**config.mk**
```make
export PLATFORM = asap7
export DESIGN_NAME = mc_main_control
export DESIGN_NICKNAME = d
export VERILOG_FILES = /design/src/rtl/mc_main_control.sv
export SDC_FILE = /design/constraint.sdc
export NUM_CORES = 1
export LEC_CHECK = 0
export ABC_AREA = 1
export BUFFER_PORTS_ARGS = -buffer_cell BUFx3_ASAP7_75t_R
export CORE_MARGIN = 1
export CORE_UTILIZATION = 32
export CORNER = TC
export DETAILED_ROUTE_END_ITERATION = 10
export PLACE_DENSITY = 0.61
export SKIP_LAST_GASP = 1
export SYNTH_ARGS = -nofsm -noshare
export SYNTH_HDL_FRONTEND = slang
export SYNTH_SLANG_ARGS = --single-unit
```
**constraint.sdc**
```tcl
# times in ps, capacitances in fF
create_clock -name clk -period 280 [get_ports clk]
set_input_delay 56 -clock clk [delete_from_list [all_inputs] [get_ports clk]]
set_output_delay 56 -clock clk [all_outputs]
set_load 1 [all_outputs]
```
**src/rtl/mc_main_control.sv**
```systemverilog
// rtl/mc_main_control.sv - multi-cycle MIPS main control FSM
// Optional illegal-opcode trap enabled by defining MC_ILLEGAL_TRAP_EN.
module mc_main_control (
  input  logic       clk,
  input  logic       rst_n,
  input  logic [5:0] opcode,
  input  logic       mem_ready,
  output logic       PC_write,
  output logic       PC_write_cond,
  output logic       IR_write,
  output logic       mem_read,
  output logic       mem_write,
  output logic       I_or_D,
  output logic       reg_write,
  output logic       reg_dst,
  output logic       mem_to_reg,
  output logic       ALU_src_A,
  output logic       zero_ext,
  output logic [1:0] ALU_src_B,
  output logic [1:0] PC_source,
  output logic [1:0] ALU_op,
  output logic       retire,
  output logic       halt
);

  typedef enum logic [3:0] {
    ST_FETCH, ST_DECODE, ST_MEM_ADDR, ST_MEM_RD, ST_MEM_WB, ST_MEM_WR,
    ST_EXEC_R, ST_R_WB, ST_EXEC_I, ST_I_WB, ST_BRANCH, ST_JUMP, ST_HALT
  } state_t;

  localparam logic [5:0] OP_RTYPE = 6'b000000;
  localparam logic [5:0] OP_ADDIU = 6'b001001;
  localparam logic [5:0] OP_ORI   = 6'b001101;
  localparam logic [5:0] OP_LW    = 6'b100011;
  localparam logic [5:0] OP_SW    = 6'b101011;
  localparam logic [5:0] OP_BEQ   = 6'b000100;
  localparam logic [5:0] OP_J     = 6'b000010;

  state_t     state, nxt;
  logic [5:0] op_q;

  // op_q lets later states ignore IR changes after DECODE.
  always_ff @(posedge clk) begin
    if (!rst_n) begin
      state <= ST_FETCH;
      op_q  <= 6'b000000;
    end else begin
      state <= nxt;
      if (state == ST_DECODE) op_q <= opcode;
    end
  end

  always_comb begin
    nxt           = state;
    PC_write      = 1'b0;
    PC_write_cond = 1'b0;
    IR_write      = 1'b0;
    mem_read      = 1'b0;
    mem_write     = 1'b0;
    I_or_D        = 1'b0;
    reg_write     = 1'b0;
    reg_dst       = 1'b0;
    mem_to_reg    = 1'b0;
    ALU_src_A     = 1'b0;
    zero_ext      = 1'b0;
    ALU_src_B     = 2'b00;
    PC_source     = 2'b00;
    ALU_op        = 2'b01;
    retire        = 1'b0;
    halt          = 1'b0;
    // While reset is held every enable is masked, whatever state is current.
    if (!rst_n) begin
      nxt       = ST_FETCH;
      ALU_src_B = 2'b01;
    end else begin
      case (state)
        ST_FETCH: begin
          mem_read  = 1'b1;
          ALU_src_B = 2'b01;
          IR_write  = mem_ready;
          PC_write  = mem_ready;
          if (mem_ready) nxt = ST_DECODE;
        end
        ST_DECODE: begin
          ALU_src_B = 2'b11;
          case (opcode)
            OP_LW, OP_SW:      nxt = ST_MEM_ADDR;
            OP_RTYPE:          nxt = ST_EXEC_R;
            OP_ADDIU, OP_ORI:  nxt = ST_EXEC_I;
            OP_BEQ:            nxt = ST_BRANCH;
            OP_J:              nxt = ST_JUMP;
            default: begin
`ifdef MC_ILLEGAL_TRAP_EN
              nxt = ST_HALT;
`else
              retire = 1'b1;
              nxt    = ST_FETCH;
`endif
            end
          endcase
        end
        ST_MEM_ADDR: begin
          ALU_src_A = 1'b1;
          ALU_src_B = 2'b10;
          nxt       = (op_q == OP_LW) ? ST_MEM_RD : ST_MEM_WR;
        end
        ST_MEM_RD: begin
          mem_read = 1'b1;
          I_or_D   = 1'b1;
          if (mem_ready) nxt = ST_MEM_WB;
        end
        ST_MEM_WB: begin
          reg_write  = 1'b1;
          mem_to_reg = 1'b1;
          retire     = 1'b1;
          nxt        = ST_FETCH;
        end
        ST_MEM_WR: begin
          mem_write = 1'b1;
          I_or_D    = 1'b1;
          retire    = mem_ready;
          if (mem_ready) nxt = ST_FETCH;
        end
        ST_EXEC_R: begin
          ALU_src_A = 1'b1;
          ALU_op    = 2'b10;
          nxt       = ST_R_WB;
        end
        ST_R_WB: begin
          reg_write = 1'b1;
          reg_dst   = 1'b1;
          retire    = 1'b1;
          nxt       = ST_FETCH;
        end
        ST_EXEC_I: begin
          ALU_src_A = 1'b1;
          ALU_src_B = 2'b10;
          if (op_q == OP_ORI) begin
            ALU_op   = 2'b11;
            zero_ext = 1'b1;
          end
          nxt = ST_I_WB;
        end
        ST_I_WB: begin
          reg_write = 1'b1;
          retire    = 1'b1;
          nxt       = ST_FETCH;
        end
        ST_BRANCH: begin
          ALU_src_A     = 1'b1;
          ALU_op        = 2'b00;
          PC_write_cond = 1'b1;
          PC_source     = 2'b01;
          retire        = 1'b1;
          nxt           = ST_FETCH;
        end
        ST_JUMP: begin
          PC_write  = 1'b1;
          PC_source = 2'b10;
          retire    = 1'b1;
          nxt       = ST_FETCH;
        end
        ST_HALT: begin
`ifdef MC_ILLEGAL_TRAP_EN
          halt = 1'b1;
          nxt  = ST_HALT;
`else
          nxt  = ST_FETCH;
`endif
        end
        default: nxt = ST_FETCH;
      endcase
    end
  end

endmodule

```
; ---- Yosys cells after proc, flatten, opt, wreduce, memory -nomap -nowiden
; Cells that the tools add are included.
[word_totals]
reg_bits = 10
inputBits = 9
word_cells = 75
[op_classes]
eq_ne = 22
muxes = 39
reduce_logical = 12
[ops]
columns = operator, n
row1 = 4-bit one-hot mux with 7 select lines, 1
row2 = 1-bit 2-to-1 mux, 24
row3 = 4-bit one-hot mux with 5 select lines, 1
row4 = "6-bit by 4-bit equality test with 1-bit output, second input constant", 3
row5 = "6-bit equality test, second input constant", 3
row6 = "4-bit by 3-bit equality test with 1-bit output, second input constant", 4
row7 = "4-bit equality test, second input constant", 4
row8 = 4-bit 2-to-1 mux, 3
row9 = 2-bit one-hot mux with 3 select lines, 2
row10 = 2-bit OR reduction, 5
row11 = "4-bit by 2-bit equality test with 1-bit output, second input constant", 2
row12 = 2-bit 2-to-1 mux, 4
row13 = 7-bit OR reduction, 1
row14 = "6-bit by 2-bit equality test with 1-bit output, second input constant", 1
row15 = "6-bit by 3-bit equality test with 1-bit output, second input constant", 1
row16 = 6-bit zero test, 1
row17 = "2-bit inequality test, second input constant", 3
row18 = 5-bit OR reduction, 1
row19 = "4-bit by 1-bit equality test with 1-bit output, second input constant", 1
row20 = 4-bit zero test, 1
row21 = 2-bit one-hot mux with 2 select lines, 1
row22 = 4-bit OR reduction, 1
row23 = 3-bit 2-to-1 mux, 1
row24 = 1-bit one-hot mux with 3 select lines, 1
row25 = other kinds (3), 3

; ---- Depth between registers and ports, before layout
[depth]
ltp_word = 5
mapped_depth = 8
depth_no_buf = 8

; ---- Least setup slack after synthesis
; OpenSTA, ideal clock, no wires.
[synth_timing]
path_kind = register -> output
from = register state[0]
to = output port ALU_src_A
t_arrival_ps = 204.5
required_time_ps = 224.0
path_slack_ps = 19.5
path_stages_with_launch = 7
path_buffers = 0
cell_sequence = DFFHQNx1 -> NAND2x2 -> INVx2 -> NAND2x2 -> AO21x1 -> NAND2x1 -> AO21x2
[synth_via]
elab_chain_len = 4
[synth_rtl]
columns = element, line
row1 = "start, declared", 39  ; state_t state, nxt;
row2 = "start signal, assigned", 48  ; state <= nxt;
row3 = "4-bit equality test, or another cell as far along", 76  ; case (state)
row4 = 4-bit OR reduction (no source line) *, -
row5 = 1-bit 2-to-1 mux *, 76
row6 = 1-bit 2-to-1 mux *, 72  ; if (!rst_n) begin
row7 = "end, declared", 17  ; output logic ALU_src_A,
; Mark *: on every way between the ends. The rest lies on a longest branch, timed or not.

; ---- Worst setup path after layout
[layout_timing]
from = register state[3]
to = output port ALU_src_B[1]
[layout_via]
elab_chain_len = 4
[layout_rtl]
columns = element, line
row1 = 4-bit equality test / 4-bit by 2-bit equality test with 1-bit output (equally long branches), 76
row2 = 2-bit OR reduction (no source line), -
row3 = 2-bit one-hot mux with 3 select lines *, 76
row4 = 2-bit 2-to-1 mux *, 72
row5 = "end, declared", 19  ; output logic [1:0] ALU_src_B,
; Marked as above.

==> results.json <==
{
  "outcome": "finished with violations",
  "violations": "setup timing",
  "finalCoreUtilization_pct": 48.9,
  "maxCapViolCount": 0,
  "drtPass1Iterations": 2,
  "nNetsFinal": 210,
  "synth_cell_types": 26,
  "place_inst": 230,
  "finalWirelength_um": 349,
  "grt_max_degree": 14,
  "die_w_um": 9.03,
  "drive_gt1_share_pct": 51.0,
  "slew_violations": 0,
  "antennaDiodeCount": 0,
  "rsz0062_at_grt": "yes",
  "crit_path_end_kind": "output port",
  "syn-num-nets": 153,
  "placed_area_um2": 20.5,
  "fillCellCount": 241,
  "area_growth_pct": 45.6,
  "syn_area_per_cell_um2": 0.110,
  "vias": 1323,
  "first_iter_violations": 2,
  "ys_seq_elements": 10,
  "grt_pass1_vias": 1322,
  "slew_headroom_pct": 78.0,
  "finClkSkew_ps": 3.49,
  "start_util_pct": 33.6,
  "hp-class": "primary input to flop",
  "worstMarginPinSlew_ps": 70.3,
  "postCtsHoldBufs": 0,
  "vdd_drop_max_v": 0.00273,
  "final-setup-viol-count": 13,
  "p_leak_nw": 24.6,
  "synth_area_leaders": "DFFHQNx1, NOR2x1, NAND2x1",
  "dp_slack_ps": 6.45,
  "hpwl_um": 285,
  "grt_util_all_layers_pct": 5.61,
  "fp-row-count": 25,
  "die-area_um2": 81.5,
  "io_pins": 28,
  "cp-start-kind": "flop",
  "grt_pass1_wl_um": 575,
  "post_drt_via_cell_ratio": 5.29,
  "setup_tns_ps": -200,
  "netlist_instances": 144,
  "mostFrequentLayoutCell": "BUFx3",
  "power_mw": 0.326,
  "htree_levels": 1,
  "path_clk_slew_ps": 24,
  "cts_tree": "built",
  "fin_cells": 250,
  "max_freq_mhz": 3220,
  "hold_depth": 3,
  "synth_top_cell_by_area": "DFFHQNx1",
  "yosysSeqAreaShare_pct": 18.5,
  "coreArea_um2": 47.0,
  "arrival_ps": 255,
  "timing.final.ws_setup_ps": -30.7,
  "drt-wirelength-per-cell_um": 1.40,
  "clockBufferDepth": 2,
  "synth_top_area_share_pct": 18.5,
  "design_area_um2": 23.0,
  "finalCritPeriodShare_pct": 111,
  "drc_errors": 0,
  "overflow": 0,
  "critPathRequiredTime_ps": 224,
  "clk_latency_ps": 41,
  "cts-root-buf": "BUFx2",
  "routabilityCongestion": 0.496,
  "port_buffers": 26,
  "cts_buffers": 3,
  "crit_type": "flop to output port",
  "clock_sinks": 10,
  "ant_nets": 0,
  "hold_slack_ps": 41.5,
  "layout_common_cells": "BUFx3, NOR2x1, INVx1, NAND2x1",
  "yosysWarnings": 1,
  "post-route-min-period_ps": 311,
  "worst-r2r-cell-count": 8,
  "critPathMaxFanout": 5,
  "hold_viol_final": 0,
  "die_h_um": 9.03,
  "power_density_mw_per_mm2": 14200,
  "syn-cell-area_um2": 15.8
}
==> cell usage after synthesis <==
library cell	n
AO21x2	2
AND2x2	6
AOI21x1	11
NOR2x2	3
NAND2x2	4
INVx4	2
NOR2x1	19
OAI22x1	2
DFFHQNx1	10
OA211x2	1
TIELOx1	1
INVx2	5
AND3x4	2
BUFx3	1
NAND3x1	5
OA21x2	3
OAI21x1	11
INVx1	15
BUFx2	4
AND2x4	1
AND3x1	7
INVx3	2
NAND2x1	16
AND4x1	2
NOR3x1	2
AO21x1	7
==> metal layers <==
layer / vias up / wire (um) / track usage, %
M7: - / 0 / 0
M6: 0 / 0 / 0
M5: 0 / 5 / 0.981
M4: 8 / 32 / 2.14
M3: 56 / 174 / 12.2
M2: 687 / 137 / 11.6
M1: 572 / - / -
==> power by group <==
group          leakage [nW]  internal, mW  switching, mW  total [mW]
clock network         0.341        0.0175         0.0164      0.0338
logic                  21.8         0.101          0.108       0.209
registers              2.40        0.0667         0.0162      0.0828
==> timing repair <==
action	in CTS	in global routing
pin swaps	8	12
setup buffers	14	3
setup endpoints to repair	13	15
gates resized for setup	10	7
==> sequential cells by signal, summed over array words and instances (netlist names) <==
register,count
op_q,6
state,4
==> worst max-delay path, stage by stage, from the launching register on <==
cell and delay [ps]:
DFFHQNx2 78, AND2x2 40, AND2x2 28, INVx2 10, AND3x1 26, NOR2x1 10, BUFx3 20
==> final cells by class <==
class | count | area (um^2) | share of cell area, %
sequential | 10 | 2.96 | 12.9
tie | 1 | 0.0437 | 0.190
inverter | 24 | 1.30 | 5.64
clock buffer | 4 | 0.335 | 1.46
tap | 50 | 1.46 | 6.34
timing repair buffer | 57 | 5.42 | 23.6
multi-input combinational | 104 | 11.5 | 49.9
==> final timing paths <==
| path | endpoint | startpoint | slack [ps] |
|---|---|---|---|
| max reg2reg | state[1] | state[2] | 35 |
| max | ALU_src_B[1] | state[3] | -31 |
| min | op_q[3] | opcode[3] | 41 |
| min reg2reg | op_q[1] | op_q[1] | 72 |
==> kinds of logic after synthesis <==
group                  Yosys count  synth area share, %
AO/OA/AOI/OAI                   37                 25.9
AND/OR/NAND/NOR                 67                 44.9
flip-flops                      10                 18.5
buffers and inverters           29                 10.4
other                            1                0.277
No activity file was read; power rests on OpenSTA's default activity.
